File: src/rtl/button_event_pkg.sv
// Shared definitions for the button event classifier: FSM state encoding
// and small constant helpers used to size counters.
package button_event_pkg;

    typedef enum logic [2:0] {
        IDLE   = 3'd0,
        PRESS1 = 3'd1,
        GAP    = 3'd2,
        PRESS2 = 3'd3,
        HOLD   = 3'd4
    } state_t;

    // Bits needed to hold values 0..value-1 (at least 1).
    function automatic int unsigned clog2(input int unsigned value);
        int unsigned width;
        width = 0;
        for (int unsigned v = value - 1; v != 0; v = v >> 1) begin
            width++;
        end
        return (width == 0) ? 1 : width;
    endfunction

    function automatic int unsigned max3(input int unsigned a,
                                         input int unsigned b,
                                         input int unsigned c);
        int unsigned m;
        m = (a > b) ? a : b;
        return (m > c) ? m : c;
    endfunction

endpackage

File: src/rtl/button_tick_gen.sv
// Free-running timebase: pulses tick for the one cycle in which the
// 0..TICK_DIV-1 counter wraps.
module button_tick_gen
    import button_event_pkg::*;
#(
    parameter int unsigned TICK_DIV = 50000
) (
    input  logic clk,
    input  logic rst_n,
    output logic tick
);

    localparam int unsigned TW = clog2(TICK_DIV);
    localparam logic [TW-1:0] LAST = TW'(TICK_DIV - 1);

    logic [TW-1:0] count;

    // Wrapping divide-by-TICK_DIV counter.
    always_ff @(posedge clk or negedge rst_n) begin
        if (!rst_n) begin
            count <= '0;
        end else if (count == LAST) begin
            count <= '0;
        end else begin
            count <= count + 1'b1;
        end
    end

    assign tick = (count == LAST);

endmodule

File: src/rtl/button_press_classifier.sv
// Turns the debounced button level into single, double, long and
// auto-repeat events. Event outputs are registered one-cycle pulses.
module button_press_classifier
    import button_event_pkg::*;
#(
    parameter int unsigned TICK_DIV   = 50000,
    parameter int unsigned LONG_MS    = 800,
    parameter int unsigned DOUBLE_MS  = 250,
    parameter int unsigned REPEAT_MS  = 150,
    parameter bit          ACTIVE_LOW = 1'b1
) (
    input  logic       Classify_CLOCK_50,
    input  logic       Classify_Reset_InLow,
    input  logic       Classify_Button_In,
    output logic       Classify_Short_Out,
    output logic       Classify_Double_Out,
    output logic       Classify_Long_Out,
    output logic       Classify_Repeat_Out,
    output logic       Classify_Held_Out,
    output logic [2:0] Classify_State_Out
);

    localparam int unsigned CW = clog2(max3(LONG_MS, DOUBLE_MS, REPEAT_MS) + 1);
    localparam logic [CW-1:0] LONG_LAST   = CW'(LONG_MS - 1);
    localparam logic [CW-1:0] DOUBLE_LAST = CW'(DOUBLE_MS - 1);
    localparam logic [CW-1:0] REPEAT_LAST = CW'(REPEAT_MS - 1);

    state_t        state, state_nxt;
    logic [CW-1:0] cnt;
    logic          tick;
    logic          p, prev;
    logic          press_edge, release_edge;
    logic          long_hit, double_hit, repeat_hit;
    logic          short_nxt, double_nxt, long_nxt, repeat_nxt;

    button_tick_gen #(
        .TICK_DIV(TICK_DIV)
    ) u_tick (
        .clk  (Classify_CLOCK_50),
        .rst_n(Classify_Reset_InLow),
        .tick (tick)
    );

    assign p            = Classify_Button_In ^ ACTIVE_LOW;
    assign press_edge   = p & ~prev;
    assign release_edge = ~p & prev;
    assign long_hit     = tick && (cnt == LONG_LAST);
    assign double_hit   = tick && (cnt == DOUBLE_LAST);
    assign repeat_hit   = (REPEAT_MS != 0) && tick && (cnt == REPEAT_LAST);

    // Previous pressed level; resets to "pressed" so a button held through
    // reset must be released before it can generate an event.
    always_ff @(posedge Classify_CLOCK_50 or negedge Classify_Reset_InLow) begin
        if (!Classify_Reset_InLow) prev <= 1'b1;
        else                       prev <= p;
    end

    // State register.
    always_ff @(posedge Classify_CLOCK_50 or negedge Classify_Reset_InLow) begin
        if (!Classify_Reset_InLow) state <= IDLE;
        else                       state <= state_nxt;
    end

    // Next-state and event decode; edges take priority over thresholds.
    always_comb begin
        state_nxt  = state;
        short_nxt  = 1'b0;
        double_nxt = 1'b0;
        long_nxt   = 1'b0;
        repeat_nxt = 1'b0;
        case (state)
            IDLE: begin
                if (press_edge) state_nxt = PRESS1;
            end
            PRESS1: begin
                if (release_edge) begin
                    state_nxt = GAP;
                end else if (long_hit) begin
                    long_nxt  = 1'b1;
                    state_nxt = HOLD;
                end
            end
            GAP: begin
                if (press_edge) begin
                    state_nxt = PRESS2;
                end else if (double_hit) begin
                    short_nxt = 1'b1;
                    state_nxt = IDLE;
                end
            end
            PRESS2: begin
                if (release_edge) begin
                    double_nxt = 1'b1;
                    state_nxt  = IDLE;
                end else if (long_hit) begin
                    double_nxt = 1'b1;
                    state_nxt  = HOLD;
                end
            end
            HOLD: begin
                if (release_edge) state_nxt = IDLE;
                else if (repeat_hit) repeat_nxt = 1'b1;
            end
            default: state_nxt = IDLE;
        endcase
    end

    // Millisecond counter: restarts on any state change or repeat, else
    // counts ticks and saturates.
    always_ff @(posedge Classify_CLOCK_50 or negedge Classify_Reset_InLow) begin
        if (!Classify_Reset_InLow) begin
            cnt <= '0;
        end else if ((state_nxt != state) || repeat_nxt) begin
            cnt <= '0;
        end else if (tick && (cnt != '1)) begin
            cnt <= cnt + 1'b1;
        end
    end

    // Registered one-cycle event pulses.
    always_ff @(posedge Classify_CLOCK_50 or negedge Classify_Reset_InLow) begin
        if (!Classify_Reset_InLow) begin
            Classify_Short_Out  <= 1'b0;
            Classify_Double_Out <= 1'b0;
            Classify_Long_Out   <= 1'b0;
            Classify_Repeat_Out <= 1'b0;
        end else begin
            Classify_Short_Out  <= short_nxt;
            Classify_Double_Out <= double_nxt;
            Classify_Long_Out   <= long_nxt;
            Classify_Repeat_Out <= repeat_nxt;
        end
    end

    assign Classify_Held_Out  = (state == HOLD);
    assign Classify_State_Out = state;

endmodule
File: config.mk
export PLATFORM = asap7
export DESIGN_NAME = button_press_classifier
export DESIGN_NICKNAME = d
export VERILOG_FILES = /design/src/rtl/button_event_pkg.sv /design/src/rtl/button_tick_gen.sv /design/src/rtl/button_press_classifier.sv
export SDC_FILE = /design/constraint.sdc
export NUM_CORES = 1
export LEC_CHECK = 0
export BUFFER_PORTS_ARGS = -buffer_cell BUFx3_ASAP7_75t_R
export CORE_MARGIN = 2
export CORE_UTILIZATION = 35
export CORNER = TC
export DETAILED_ROUTE_END_ITERATION = 8
export GPL_TIMING_DRIVEN = 1
export MAX_ROUTING_LAYER = M5
export PLACE_DENSITY = 0.61
export SLEW_MARGIN = 5
export SYNTH_ARGS = -nofsm -noshare
export SYNTH_HDL_FRONTEND = slang
export SYNTH_HIERARCHICAL = 1
export SYNTH_MINIMUM_KEEP_SIZE = 0
export SYNTH_SLANG_ARGS = --single-unit
File: constraint.sdc
# times in ps, capacitances in fF
create_clock -name Classify_CLOCK_50 -period 380 [get_ports Classify_CLOCK_50]
set_input_delay 0 -clock Classify_CLOCK_50 [delete_from_list [all_inputs] [get_ports Classify_CLOCK_50]]
set_output_delay 0 -clock Classify_CLOCK_50 [all_outputs]
set_load 1 [all_outputs]
File: asap7_excerpts/config.mk
# From asap7/config.mk (excerpt)
# A value set with ?= is a default, which the design's own settings replace.
export DONT_USE_CELLS          = *x1p*_ASAP7* *xp*_ASAP7*
export DONT_USE_CELLS          += SDF* ICG*
export IO_PLACER_H             ?= M4
export IO_PLACER_V             ?= M5
export MIN_ROUTING_LAYER       ?= M2
export MIN_CLK_ROUTING_LAYER   ?= M4
export MAX_ROUTING_LAYER       ?= M7
File: asap7_excerpts/tech.lef
# From asap7/lef/asap7_tech_1x_201209.lef (excerpt)
LAYER M1
  TYPE ROUTING ;
  DIRECTION VERTICAL ;
  PITCH 0.036 ;
  WIDTH 0.018 ;
END M1
LAYER M2
  TYPE ROUTING ;
  DIRECTION HORIZONTAL ;
  WIDTH 0.018 ;
  PITCH 0.045 0.036 ;
END M2
LAYER M3
  TYPE ROUTING ;
  DIRECTION VERTICAL ;
  PITCH 0.036 ;
  WIDTH 0.018 ;
END M3
LAYER M4
  TYPE ROUTING ;
  DIRECTION HORIZONTAL ;
  PITCH 0.048 ;
  WIDTH 0.024 ;
END M4
LAYER M5
  TYPE ROUTING ;
  DIRECTION VERTICAL ;
  PITCH 0.048 ;
  WIDTH 0.024 ;
END M5
LAYER M6
  TYPE ROUTING ;
  DIRECTION HORIZONTAL ;
  PITCH 0.064 ;
  WIDTH 0.032 ;
END M6
LAYER M7
  TYPE ROUTING ;
  DIRECTION VERTICAL ;
  PITCH 0.064 ;
  WIDTH 0.032 ;
  TYPE ROUTING ;
  DIRECTION VERTICAL ;
END M7
# From asap7/lef/asap7sc7p5t_28_R_1x_220121a.lef (excerpt)
SITE asap7sc7p5t
  CLASS CORE ;
  SIZE 0.054 BY 0.270 ;
END asap7sc7p5t
File: asap7_excerpts/setRC.tcl
# From asap7/setRC.tcl (excerpt)
# Resistance in kohm and capacitance in fF, per um of wire. Final timing uses extracted values instead.
set_layer_rc -layer M2 -resistance 4.62311E-02 -capacitance 1.84542E-01
set_layer_rc -layer M3 -resistance 3.63251E-02 -capacitance 1.53955E-01
set_layer_rc -layer M4 -resistance 2.03083E-02 -capacitance 1.89434E-01
set_layer_rc -layer M5 -resistance 1.93005E-02 -capacitance 1.71593E-01
set_layer_rc -layer M6 -resistance 1.18619E-02 -capacitance 1.76146E-01
set_layer_rc -layer M7 -resistance 1.25311E-02 -capacitance 1.47030E-01
set_wire_rc -signal -resistance 3.23151E-02 -capacitance 1.73323E-01
set_wire_rc -clock -resistance 5.13971E-02 -capacitance 1.44549E-01
File: asap7_excerpts/cells.lib
/* An excerpt, not the whole library; the values are those that the flow read. It holds, for a
   selection of cell families, the type with the most instances after synthesis of run 1. Some cells
   of the worst setup path after layout of run 1 are included. Delay tables are given for some arcs
   of that path. The other tables are samples, cut to their first index points. Units and nominal
   conditions, the same in each file, are given once. Everything else is left out. */
/* asap7/lib/NLDM/asap7sc7p5t_INVBUF_RVT_TT_nldm_220122.lib.gz */
library (asap7sc7p5t_INVBUF_RVT_TT_nldm_211120) {
  delay_model : table_lookup;
  capacitive_load_unit (1,ff);
  leakage_power_unit : "1pW";
  time_unit : "1ps";
  voltage_unit : "1V";
  nom_temperature : 25;
  nom_voltage : 0.7;
  operating_conditions (PVT_0P7V_25C) {
    process : 1;
    temperature : 25;
    voltage : 0.7;
  }
  cell (INVx1_ASAP7_75t_R) {
    area : 0.04374;
    leakage_power () {
      value : 51.1588;
    }
    pin (Y) {
      direction : output;
      function : "!A";
    }
    pin (A) {
      direction : input;
      capacitance : 0.619928;
      rise_capacitance : 0.619928;
      fall_capacitance : 0.619647;
    }
  }
}
/* asap7/lib/NLDM/asap7sc7p5t_OA_RVT_TT_nldm_211120.lib.gz */
library (asap7sc7p5t_OA_RVT_TT_nldm_211120) {
  lu_table_template (delay_template_7x7_x1) {
    variable_1 : input_net_transition;
    variable_2 : total_output_net_capacitance;
  }
  cell (OA21x2_ASAP7_75t_R) {
    area : 0.10206;
    pin (Y) {
      direction : output;
      function : "(A1 * B) + (A2 * B)";
      timing () {
        related_pin : "A2";
        timing_sense : positive_unate;
        timing_type : combinational;
        cell_fall (delay_template_7x7_x1) {
          index_1 ("5, 10, 20, 40, 80, 160, 320");
          index_2 ("1.44, 2.88, 5.76, 11.52, 23.04, 46.08, 92.16");
          values ( \
            "23.7496, 27.2029, 32.9431, 43.0255, 62.0723, 99.6304, 174.522", \
            "25.1128, 28.5773, 34.3032, 44.415, 63.4473, 101.005, 175.893", \
            "28.2634, 31.7266, 37.4671, 47.5623, 66.6215, 104.268, 179.098", \
            "34.282, 37.7652, 43.53, 53.5663, 72.6427, 110.264, 185.039", \
            "42.9291, 46.6267, 52.5942, 62.9456, 82.053, 119.585, 194.456", \
            "55.0393, 59.0121, 65.3016, 75.7632, 95.0174, 132.842, 207.39", \
            "71.4792, 75.9554, 82.7653, 93.5677, 112.82, 150.28, 225.441" \
          );
        }
      }
    }
    pin (A1) {
      direction : input;
      capacitance : 0.554684;
      rise_capacitance : 0.547145;
      fall_capacitance : 0.554684;
    }
    pin (A2) {
      direction : input;
      capacitance : 0.584891;
      rise_capacitance : 0.583924;
      fall_capacitance : 0.584891;
    }
    pin (B) {
      direction : input;
      capacitance : 0.572654;
      rise_capacitance : 0.572654;
      fall_capacitance : 0.565111;
    }
  }
}
/* asap7/lib/NLDM/asap7sc7p5t_SEQ_RVT_TT_nldm_220123.lib */
library (asap7sc7p5t_SEQ_RVT_TT_nldm_220123) {
  power_lut_template (passive_power_template_7x1) {
    variable_1 : input_transition_time;
  }
  cell (DFFASRHQNx1_ASAP7_75t_R) {
    area : 0.37908;
    leakage_power () {
      value : 288.555;
    }
    pin (QN) {
      direction : output;
      function : "IQN";
    }
    pin (CLK) {
      direction : input;
      capacitance : 0.462899;
      rise_capacitance : 0.462899;
      fall_capacitance : 0.461096;
      internal_power () {
        when : "(!D * !RESETN * !SETN * !QN)";
        rise_power (passive_power_template_7x1) {
          index_1 ("5, 10, 20");
          values ( \
            "0.267014, 0.264108, 0.259228" \
          );
        }
      }
    }
    pin (D) {
      direction : input;
      capacitance : 0.561679;
      rise_capacitance : 0.561679;
      fall_capacitance : 0.558755;
    }
    pin (RESETN) {
      direction : input;
      capacitance : 0.73979;
      rise_capacitance : 0.73979;
      fall_capacitance : 0.737324;
    }
    pin (SETN) {
      direction : input;
      capacitance : 1.07945;
      rise_capacitance : 1.07724;
      fall_capacitance : 1.07945;
    }
    ff (IQN,IQNN) {
      clear : "!SETN";
      clocked_on : "CLK";
      next_state : "!D";
      preset : "!RESETN";
    }
  }
}
/* asap7/lib/NLDM/asap7sc7p5t_SIMPLE_RVT_TT_nldm_211120.lib.gz */
library (asap7sc7p5t_SIMPLE_RVT_TT_nldm_211120) {
  lu_table_template (delay_template_7x7_x1) {
    variable_1 : input_net_transition;
    variable_2 : total_output_net_capacitance;
  }
  cell (AND3x2_ASAP7_75t_R) {
    area : 0.10206;
    leakage_power () {
      value : 150.294;
    }
    pin (Y) {
      direction : output;
      function : "(A * B * C)";
      timing () {
        related_pin : "B";
        timing_sense : positive_unate;
        timing_type : combinational;
        cell_fall (delay_template_7x7_x1) {
          index_1 ("5, 10, 20, 40, 80, 160, 320");
          index_2 ("1.44, 2.88, 5.76, 11.52, 23.04, 46.08, 92.16");
          values ( \
            "16.9553, 19.8918, 25.0003, 34.5848, 53.4167, 90.9173, 165.796", \
            "18.847, 21.6752, 26.7911, 36.3883, 55.2168, 92.7217, 167.61", \
            "22.4304, 25.3431, 30.47, 39.9331, 58.9039, 96.4113, 171.303", \
            "28.5514, 31.5781, 36.7727, 46.3857, 65.224, 102.691, 177.595", \
            "36.8489, 40.1069, 45.4932, 55.1912, 74.0756, 111.565, 186.444", \
            "48.0033, 51.6298, 57.3868, 67.2389, 86.1811, 123.704, 198.552", \
            "62.7836, 66.9423, 73.2449, 83.6637, 102.634, 140.023, 215.046" \
          );
        }
      }
    }
    pin (A) {
      direction : input;
      capacitance : 0.590458;
      rise_capacitance : 0.589166;
      fall_capacitance : 0.590458;
    }
    pin (B) {
      direction : input;
      capacitance : 0.550805;
      rise_capacitance : 0.550805;
      fall_capacitance : 0.539369;
    }
    pin (C) {
      direction : input;
      capacitance : 0.584114;
      rise_capacitance : 0.584114;
      fall_capacitance : 0.571866;
    }
  }
  cell (OR4x2_ASAP7_75t_R) {
    area : 0.11664;
    pin (Y) {
      direction : output;
      function : "(A) + (B) + (C) + (D)";
      timing () {
        related_pin : "D";
        timing_sense : positive_unate;
        timing_type : combinational;
        cell_fall (delay_template_7x7_x1) {
          index_1 ("5, 10, 20, 40, 80, 160, 320");
          index_2 ("1.44, 2.88, 5.76, 11.52, 23.04, 46.08, 92.16");
          values ( \
            "45.4296, 50.1401, 57.5439, 69.523, 90.2096, 128.554, 203.711", \
            "46.4845, 51.2015, 58.6112, 70.5957, 91.2721, 129.644, 204.758", \
            "48.3462, 53.0483, 60.4721, 72.4576, 93.1224, 131.505, 206.642", \
            "51.7087, 56.423, 63.8221, 75.8434, 96.5163, 134.886, 210.027", \
            "57.3003, 62.1038, 69.6292, 81.6375, 102.422, 140.747, 215.881", \
            "65.2709, 70.2597, 78.069, 90.4628, 111.522, 150.211, 225.392", \
            "78.0544, 83.3712, 91.613, 104.494, 126.104, 165.046, 240.467" \
          );
        }
      }
    }
    pin (A) {
      direction : input;
      capacitance : 0.594252;
      rise_capacitance : 0.594252;
      fall_capacitance : 0.593237;
    }
    pin (B) {
      direction : input;
      capacitance : 0.551577;
      rise_capacitance : 0.539858;
      fall_capacitance : 0.551577;
    }
    pin (C) {
      direction : input;
      capacitance : 0.548324;
      rise_capacitance : 0.536945;
      fall_capacitance : 0.548324;
    }
    pin (D) {
      direction : input;
      capacitance : 0.565738;
      rise_capacitance : 0.553435;
      fall_capacitance : 0.565738;
    }
  }
  cell (XNOR2x2_ASAP7_75t_R) {
    area : 0.16038;
    leakage_power () {
      value : 236.537;
    }
    pin (Y) {
      direction : output;
      function : "(A * B) + (!A * !B)";
    }
    pin (A) {
      direction : input;
      capacitance : 0.972655;
      rise_capacitance : 0.968393;
      fall_capacitance : 0.972655;
    }
    pin (B) {
      direction : input;
      capacitance : 0.940348;
      rise_capacitance : 0.940348;
      fall_capacitance : 0.83577;
    }
  }
}
; The excerpt's cells in the synthesized netlist of run 1
[synth_cell_usage]
columns = cell, n, area_um2
row1 = DFFASRHQNx1, 34, 12.889
row2 = INVx1, 30, 1.312
row3 = XNOR2x2, 10, 1.604
row4 = AND3x2, 10, 1.021
row5 = OA21x2, 5, 0.510
row6 = OR4x2, 2, 0.233
row7 = other types (25), 87, 9.040
row8 = total, 178, 26.608

; Cell delays on the worst setup path of the routed design of run 1
; Loads are pin plus wire capacitance. Wire resistance can move a delay away from a plain table lookup.
[layout_launch]
path_type = flip-flop to flip-flop
launch_clock_arrival_ps = 50.7
[layout_path_arcs]
columns = cell, arc, edge_in_out, wire_delay_in_ps, input_slew_ps, load_cap_fF, arc_delay_ps, out_arrival_ps
row1 = DFFASRHQNx1, CLK -> QN, rise -> rise, 0.0, 30.2, 1.87, 66.9, 117.6
row2 = INVx1, A -> Y, rise -> fall, 0.1, 30.5, 2.22, 18.9, 136.5
row3 = OR4x1, C -> Y, fall -> fall, 0.1, 22.3, 0.66, 39.1, 175.7
row4 = OR4x2, D -> Y, fall -> fall, 0.1, 13.5, 1.36, 46.8, 222.6
row5 = INVx1, A -> Y, fall -> rise, 0.1, 16.5, 2.40, 17.7, 240.5
row6 = INVx1, A -> Y, rise -> fall, 0.3, 25.4, 1.18, 13.2, 254.0
row7 = OR5x1, C -> Y, fall -> fall, 0.1, 14.2, 1.74, 51.0, 305.0
row8 = OA21x2, A2 -> Y, fall -> fall, 0.1, 24.0, 2.68, 32.4, 337.6
row9 = OA221x2, B2 -> Y, fall -> fall, 0.2, 15.9, 7.10, 47.0, 384.7
row10 = AND3x2, B -> Y, fall -> fall, 1.3, 34.6, 0.90, 25.7, 411.8
[layout_capture]
arrival_time_ps = 411.9
required_time_ps = 428.7
slack_ps = 16.8

==> flow_summary.yaml, run 1 <==
timing:
  rsz0062_at_grt: "false"
  hold_viol_final: 0
  min_period_ps: 363.2
  finalSetupViolations: 0
  period_share: 0.9558
  hold_ws_ps: 0.7985
  slew_headroom: 0.5386
  clock_skew_ps: 4.546
  worstMarginPinSlew_ps: 147.7
  fmax_ghz: 2.753
  setup-tns-final_ps: 0
  maxSlewViolCount: 0
synthesis:
  synth-seq-area-share: 0.4844
  yosys.area.top_type: "DFFASRHQNx1"
  yosysTopAreaCellShare: 0.4844
  avgSynthCellArea_um2: 0.1495
  synth-seq-cells: 34
  yosys.cell_types.count: 31
  yosysWarnings: 33
  async_flop_share: 1.000
  synthFlopType: "DFFASRHQNx1"
  mappedNetlistArea_um2: 26.61
  synth.area.top_cells: "DFFASRHQNx1 (48%), XNOR2x2 (6.0%), INVx1 (4.9%), AND3x2 (3.8%), AND3x1 (3.0%)"
  synth_cells: 178
power_and_ir_drop:
  power.density_nw_per_um2: 6088
  ir_drop_uv: 1476
  p_leak_uw: 0.02455
  finalPower_uw: 197.5
cells_and_area:
  antenna_cells: 0
  syn_to_final_growth_pct: 21.92
  layout-drive-gt1-share: 0.3347
  nets: 241
  final_cells: 301
run_status:
  status: "completed"
critical_path:
  required_ps: 429
  startpoint_type: "flip-flop"
  crit_path_end: "cnt[9]"
  rrSetupSlack_ps: 17
  worstSetupEndpointType: "flip-flop"
  reg2reg_from: "u_tick/count[13]"
  timing.rr.end: "cnt[9]"
  setup.worst_path.start: "u_tick/count[13]"
  r2r_cells: 9
  critPathKind: "reg2reg"
  path_max_fanout: 10
  critPathArrivalTime_ps: 412
cts:
  cts.hold.buffers_added: 5
  worstSkewPairLatency_ps: 51
  cts_setup_buffers: 0
  cts-buffers-inserted: 5
  cts_max_level: 2
  clock_path_buffers: 2
  cts.clk_slew.worst_paths_ps: 30
  cts-root-buf: "BUFx2"
  post_cts_resize_count: 0
  cts_tree: "built"
  cts.sinks: 34
route:
  avgRoutedWirePerCell_um: 1.425
  post_drt_via_cell_ratio: 5.854
  antenna_left: 0
  m4_length_um: 22
  wl_m3_um: 206
  drtIter0Drc: 74
  vias: 1762
  drc: 0
  first_pass_iters: 2
  wirelength_um: 429
  m2_length_um: 182
grt:
  grt.total_usage: 0.04392
  grt_pass1_vias: 1625
  grt_pass1_wl_um: 736
  grt_max_degree: 35
  overflow: 0
place:
  dp_hpwl_um: 317.1
  port_buffers: 10
  place_inst: 288
  gp_congestion: 0.6396
flow_run:
  cap_violations: 0
min_path:
  hp-class: "in2async"
floorplanning:
  std_cell_rows: 31
  die_area_um2: 161.8
  die_y_um: 12.72
  die_w_um: 12.72
  coreArea_um2: 72.32
  start_util: 0.3679
  pin_count: 11
## critical path, stage by stage, from the launching register on
cell         delay (ps)
DFFASRHQNx1          67
INVx1                19
OR4x1                39
OR4x2                47
INVx1                18
INVx1                13
OR5x1                51
OA21x2               32
OA221x2              47
AND3x2               26
## layout make-up
cell class / instances / area, µm²
fillers: 380 / 39.88
flip-flops and latches: 34 / 12.89
multi-input cells: 107 / 11.88
repair buffers: 25 / 2.114
well taps: 62 / 1.808
tie cells: 34 / 1.487
inverters: 31 / 1.371
clock buffers: 8 / 0.8894
## cells in the mapped netlist (3+ instances only)
cell	number
DFFASRHQNx1	34
INVx1	30
AND3x2	10
XNOR2x2	10
AND3x1	9
OR3x1	9
NOR2x1	7
OR4x1	7
AND2x2	6
AND4x1	5
AO21x1	5
OA211x2	5
OA21x2	5
OAI21x1	5
OR5x1	5
AOI21x1	3
OR2x2	3
## power by group
group,internal (µW),total (µW),leakage [µW],switching [µW]
Sequential,67.7,73.4,0.00508,5.65
Clock,39.6,72.8,0.00106,33.2
Combinational,22.0,51.3,0.0184,29.3
Total,129,197,0.0246,68.1
## per-layer routing
layer  GRT usage  up-vias  share of wire
M7             -        -              0
M6             -        0              0
M5       0.01567        0          0.037
M4      0.007767       14          0.051
M3       0.06510       58           0.48
M2       0.07610     1004           0.42
M1             -      686              -
## worst min-delay path by stage
| stage | endpoint | slack, ps | cells after the start |
|---|---|---|---|
| 6_report | u_tick/count[11] | 0.8 | 3 |
| 3_3_place_gp | u_tick/count[5] | 18 | 1 |
| 3_5_place_dp | u_tick/count[5] | 19 | 1 |
| 4_1_cts | u_tick/count[12] | 1 | 3 |
| 2_1_floorplan | prev | -27 | 0 |
| 5_1_grt | u_tick/count[12] | 3 | 3 |
## placed cells by master (no fill, tap or decap)
master	instances
INVx2	1
INVx1	30
OA211x2	5
OR4x1	7
AO211x2	1
AOI21x1	3
NOR2x1	7
XNOR2x2	10
OR5x1	5
NAND3x1	1
XNOR2x1	2
AND4x1	5
TIEHIx1	34
OR4x2	2
XOR2x2	2
OR2x2	3
AND3x1	9
NOR3x1	1
BUFx2	10
OAI21x1	5
OA21x2	5
AO21x1	5
OR3x1	9
OA221x2	1
AND2x2	6
AND3x2	10
NAND2x1	2
BUFx8	3
BUFx3	20
OA22x2	1
DFFASRHQNx1	34
## per-stage QoR
step	setup WS [ps]	cell area (µm²)	utilization
2_1_floorplan	0.7303	28.01	-
3_3_place_gp	21.63	31.19	0.4313
3_5_place_dp	19.07	31.19	0.4313
4_1_cts	15.28	32.44	0.4486
5_1_grt	4.125	32.44	0.4486
6_report	16.80	32.44	0.4486
## registers in the layout, indices dropped and copies added (netlist names)
name / flops
cnt: 10
Classify_State_Out: 3
Classify_Short_Out: 1
Classify_Double_Out: 1
u_tick/count: 16
Classify_Long_Out: 1
prev: 1
Classify_Repeat_Out: 1
## cells by family after synthesis
group | share of synthesized area
XOR/XNOR | 0.08548
AND/OR/NAND/NOR | 0.2455
flip-flops | 0.4844
buffers and inverters | 0.06575
other | 0.003288
AO/OA/AOI/OAI | 0.1156
No activity file was read; power rests on OpenSTA's default activity.
==> run 2: changes to the inputs <==
Settings changed: PLACE_DENSITY 0.61 to 0.59.
Clock period 380 ps to 405 ps, I/O delays scaled along.
==> run 2 against run 1 <==
Against the previous run:
- the flow now finishes with violations (negative hold slack)
- critical path depth is 1 lower
- via count is 0.11% higher
- clock power is 7.8% lower
- final area is 1.8% lower
- cell count is 2.0% lower
- non-clock buffer count is 6 lower
- global-route usage is 0.26 points higher
- critical path type unchanged
- critical endpoint is now cnt[6]
- largest power group unchanged
- highest routed layer unchanged
==> flow_summary.yaml, run 2 (synthesized netlist as in run 1, its figures left out) <==
run_status:
  status: "finished with violations"
  violations: "negative hold slack"
floorplanning:
  coreArea_um2: 72.32
  die_y_um: 12.72
  pin_count: 11
  die_w_um: 12.72
  die_area_um2: 161.8
  std_cell_rows: 31
  start_util: 0.3679
timing:
  hold_viol_final: 1
  min_period_ps: 390.1
  clock_skew_ps: 5.132
  fmax_ghz: 2.564
  hold_ws_ps: -1.085
  maxSlewViolCount: 0
  worstMarginPinSlew_ps: 156.9
  period_share: 0.9632
  finalSetupViolations: 0
  setup-tns-final_ps: 0
  slew_headroom: 0.5098
  rsz0062_at_grt: "false"
cts:
  cts-buffers-inserted: 5
  cts.sinks: 34
  cts_setup_buffers: 0
  cts.hold.buffers_added: 5
  clock_path_buffers: 2
  post_cts_resize_count: 0
  worstSkewPairLatency_ps: 52
  cts_max_level: 2
  cts_tree: "built"
  cts.clk_slew.worst_paths_ps: 33
  cts-root-buf: "BUFx2"
cells_and_area:
  final_cell_mix: "DFFASRHQNx1 (34), TIEHIx1 (34), INVx1 (30)"
  seq_area_um2: 12.89
  finish.instance_area_um2: 31.84
  fillerInstances: 387
  top_register: "u_tick/count"
  antenna_cells: 0
  largest_reg_flops: 16
  layout-drive-gt1-share: 0.3176
  nets: 235
  multi_input_area_um2: 11.88
  syn_to_final_growth_pct: 19.67
route:
  wirelength_um: 452
  antenna_left: 0
  drc: 0
  drtIter0Drc: 64
  vias: 1764
  post_drt_via_cell_ratio: 5.980
  avgRoutedWirePerCell_um: 1.532
  first_pass_iters: 3
grt:
  grt_pass1_wl_um: 779
  grt_max_degree: 35
  overflow: 0
  grt_pass1_vias: 1681
  grt.total_usage: 0.04656
critical_path:
  timing.rr.end: "cnt[6]"
  path_max_fanout: 10
  critPathKind: "reg2reg"
  reg2reg_from: "u_tick/count[2]"
  setup.worst_path.start: "u_tick/count[2]"
  r2r_cells: 8
  worstSetupEndpointType: "flip-flop"
  critPathArrivalTime_ps: 439
  startpoint_type: "flip-flop"
  rrSetupSlack_ps: 15
  crit_path_end: "cnt[6]"
  required_ps: 454
power_and_ir_drop:
  power.density_nw_per_um2: 5796
  p_leak_uw: 0.02320
  ir_drop_uv: 1757
place:
  gp_congestion: 0.6140
  dp_hpwl_um: 327.5
  place_area_um2: 30.66
  port_buffers: 10
flow_run:
  cap_violations: 0
min_path:
  hp-class: "in2async"
==> run 2: cell types whose count changed in the layout (fill, tap and decap cells not counted) <==
cell,change
BUFx10,+1
BUFx2,+1
BUFx3,-6
BUFx8,-2
==> run 2: report_power, final <==
part	internal (µW)	leakage [µW]	switching, µW	total [µW]
sequential	63.5	0.00508	5.08	68.6
clock	33.5	0.000955	33.6	67.1
combinational	20.6	0.0172	28.3	48.9
total	118	0.0232	66.9	185
==> run 2: layout make-up <==
| type | count | area share |
|---|---|---|
| Sequential cell | 34 | 0.4048 |
| Multi-Input combinational cell | 107 | 0.3732 |
| Tap cell | 62 | 0.05678 |
| Timing Repair Buffer | 19 | 0.04991 |
| Tie cell | 34 | 0.04670 |
| Inverter | 31 | 0.04304 |
| Clock buffer | 8 | 0.02564 |
==> run 2: routing by layer <==
metal  global-route usage  vias up  wire length (µm)
M7                      -        -                 0
M6                      -        0                 0
M5               0.007710        0                 6
M4                0.01383       14                26
M3                0.06861       69               216
M2                0.08389     1005               203
M1                      -      676                 -
==> run 2: worst min-delay path by stage <==
stage	start	endpoint	slack, ps
after floorplan	Classify_Reset_InLow	prev	-27
after global placement	Classify_Reset_InLow	u_tick/count[14]	18
after detailed placement	Classify_Reset_InLow	u_tick/count[14]	18
after CTS	Classify_Reset_InLow	u_tick/count[14]	0.6
after global routing	Classify_Reset_InLow	u_tick/count[14]	2
final	Classify_Reset_InLow	u_tick/count[14]	-1
==> run 2: worst max-delay path, stage by stage (launching register included) <==
cell and delay, ps:
DFFASRHQNx1 74, OR4x2 60, OR4x2 50, INVx1 18, INVx1 21, OR5x1 54, OA21x2 32, OA221x2 48
AND3x2 27
==> run 2: through the flow <==
stage | worst slack [ps] | util | power [µW] | cells
after global routing | 3.119 | 0.4403 | 191.1 | 295
after detailed placement | 22.24 | 0.4240 | 118.5 | 282
after floorplan | 23.78 | - | 109.5 | 210
final | 14.91 | 0.4403 | 184.6 | 295
after CTS | 14.72 | 0.4403 | 185.2 | 295
after global placement | 28.24 | 0.4240 | 118.8 | 282
==> run 3: changes to the inputs <==
Settings changed: SYNTH_HIERARCHICAL 1 to unset, SYNTH_MINIMUM_KEEP_SIZE 0 to unset.
==> run 3 against run 2 <==
Against the previous run:
- the flow still finishes with violations (negative hold slack)
- clock-buffer cell count decreased by 2
- highest routed layer unchanged
- global-route usage decreased by 0.41 points
- first-iteration DRC count decreased by 73%
- register-to-register slack improved by 23 ps
- clock skew increased by 0.65 ps
- largest cell class unchanged
- maximum frequency increased by 6.3%
- total power decreased by 25%
- combinational power decreased by 60%
==> flow_summary.yaml, run 3 <==
grt:
  grt.total_usage: 0.04243
  grt_pass1_wl_um: 695
  grt_pass1_vias: 1490
  grt_max_degree: 35
  overflow: 0
route:
  first_pass_iters: 3
  drtIter0Drc: 17
  vias: 1656
  drc: 0
  antenna_left: 0
  post_drt_via_cell_ratio: 5.790
  wirelength_um: 415
  avgRoutedWirePerCell_um: 1.451
cells_and_area:
  largest_reg_flops: 16
  final_cell_mix: "DFFASRHQNx1 (34), TIEHIx1 (34), INVx1 (20)"
  antenna_cells: 0
  layout-drive-gt1-share: 0.2634
  syn_to_final_growth_pct: 19.92
  finish.instance_area_um2: 30.72
  nets: 226
  final_cells: 286
  top_register: "u_tick.count"
  fillerInstances: 373
run_status:
  violations: "negative hold slack"
  status: "finished with violations"
cts:
  cts_setup_buffers: 0
  cts_max_level: 2
  worstSkewPairLatency_ps: 53
  cts-buffers-inserted: 5
  clock_path_buffers: 2
  cts.clk_slew.worst_paths_ps: 35
  cts.sinks: 34
  cts-root-buf: "BUFx2"
  cts_tree: "built"
power_and_ir_drop:
  power.density_nw_per_um2: 4491
  p_leak_uw: 0.02117
  finalPower_uw: 138.0
  ir_drop_uv: 965.5
critical_path:
  crit_chain: "OR4x1 -> OR5x1 -> OR5x1 -> OR3x1 -> XOR2x2 -> AND2x2"
  required_ps: 446
  max_stage_delay_ps: 82
  startpoint_type: "flip-flop"
  critical_path.slowest_cell: "DFFASRHQNx1"
  worstSetupEndpointType: "flip-flop"
  path_max_fanout: 5
  rrSetupSlack_ps: 38
  setup.worst_path.start: "u_tick.count[0]"
  reg2reg_from: "u_tick.count[0]"
  timing.rr.end: "u_tick.count[14]"
  r2r_cells: 6
  path_common_cell: "OR5x1"
  critPathArrivalTime_ps: 408
  critPathKind: "reg2reg"
place:
  port_buffers: 10
  place_inst: 273
  dp_hpwl_um: 308.8
  place_area_um2: 29.67
  gp_congestion: 0.6099
floorplanning:
  std_cell_rows: 31
  pin_count: 11
  die_area_um2: 157.6
  start_util: 0.3610
  die_y_um: 12.56
  coreArea_um2: 70.96
  die_w_um: 12.56
timing:
  period_share: 0.9064
  hold_viol_final: 6
  maxSlewViolCount: 0
  min_period_ps: 367.1
  rsz0062_at_grt: "false"
  setup-tns-final_ps: 0
  clock_skew_ps: 5.783
  slew_headroom: 0.5291
  finalSetupViolations: 0
  worstMarginPinSlew_ps: 150.7
  fmax_ghz: 2.724
  hold_ws_ps: -4.464
synthesis:
  async_flop_share: 1.000
  yosysTopAreaCellShare: 0.5031
  synth-seq-area-share: 0.5031
  mappedNetlistArea_um2: 25.62
  yosys.cell_types.count: 23
  yosysWarnings: 1
  synth_cells: 169
  synth-seq-cells: 34
  synth.most_common_cell: "DFFASRHQNx1"
  synthFlopType: "DFFASRHQNx1"
  synth.area.top_cells: "DFFASRHQNx1 (50%), AND3x1 (4.8%), NAND2x1 (4.4%), XOR2x2 (4.4%), OR2x2 (3.8%)"
  netlist_top_cells_count: "DFFASRHQNx1 (34), INVx1 (20), AND3x1 (14), NAND2x1 (13), OR2x2 (11)"
  yosys.area.top_type: "DFFASRHQNx1"
  avgSynthCellArea_um2: 0.1516
min_path:
  hp-class: "in2async"
flow_run:
  cap_violations: 0
==> run 3: cell count changes after synthesis, sizes merged, moves of 2 or more <==
cell and delta:
INV -11, NAND2 +11, OR2 +8, XNOR2 -7
AND3 -5, XOR2 +5, OA21 -4, BUF -3
OA211 -3, AND2 +2, AOI21 -2, OR5 +2
==> run 3: timing repair <==
| item | 4_1_cts | 5_1_grt |
|---|---|---|
| hold endpoints to repair | 38 | 0 |
| resized for setup | 0 | 0 |
| hold buffers | 5 | 0 |
==> run 3: layout make-up <==
class	instances	area (µm²)	area share
clock buffers	6	0.5395	0.01756
clock inverters	2	0.1458	0.004746
inverters	20	0.8748	0.02848
multi-input cells	113	11.74	0.3821
flip-flops and latches	34	12.89	0.4196
well taps	62	1.808	0.05885
tie cells	34	1.487	0.04841
repair buffers	15	1.239	0.04034
==> run 3: where the power goes <==
group          internal, µW  switching (µW)
logic                  7.49            12.3
registers              59.6            1.50
clock network          22.8            34.2
total                  89.9            48.0
==> run 3: through the flow <==
| step | worst slack, ps | utilization |
|---|---|---|
| after global placement | 44.52 | 0.4181 |
| final | 37.90 | 0.4329 |
| after floorplan | 53.03 | - |
| after global routing | 27.16 | 0.4329 |
| after detailed placement | 40.86 | 0.4181 |
| after CTS | 37.81 | 0.4329 |
==> run 3: worst max path at each step <==
stage	endpoint	depth (start not counted)
6_report	u_tick.count[14]	6
3_5_place_dp	u_tick.count[14]	6
5_1_grt	u_tick.count[14]	6
2_1_floorplan	u_tick.count[14]	6
4_1_cts	u_tick.count[14]	6
3_3_place_gp	u_tick.count[14]	6
==> run 3: routing by layer <==
layer  GRT usage  vias up  wire length (µm)
M7             -        -                 0
M6             -        0                 0
M5       0.01206        0                14
M4       0.01275       16                25
M3       0.06175       49               193
M2       0.07297      940               183
M1             -      651                 -
==> run 3: cells by family after synthesis <==
| logic type | after synthesis | share of synthesized area |
|---|---|---|
| AND/OR/NAND/NOR | 85 | 0.3090 |
| flip-flops | 34 | 0.5031 |
| buffers and inverters | 21 | 0.03699 |
| AO/OA/AOI/OAI | 16 | 0.07399 |
| XOR/XNOR | 12 | 0.07513 |
| other | 1 | 0.001707 |
==> run 3: worst max-delay path, delay by kind of cell, from the launching register on <==
kind	cells	cell delay, ps
xor+xnor	1	34
flops	1	82
simple gates	5	238
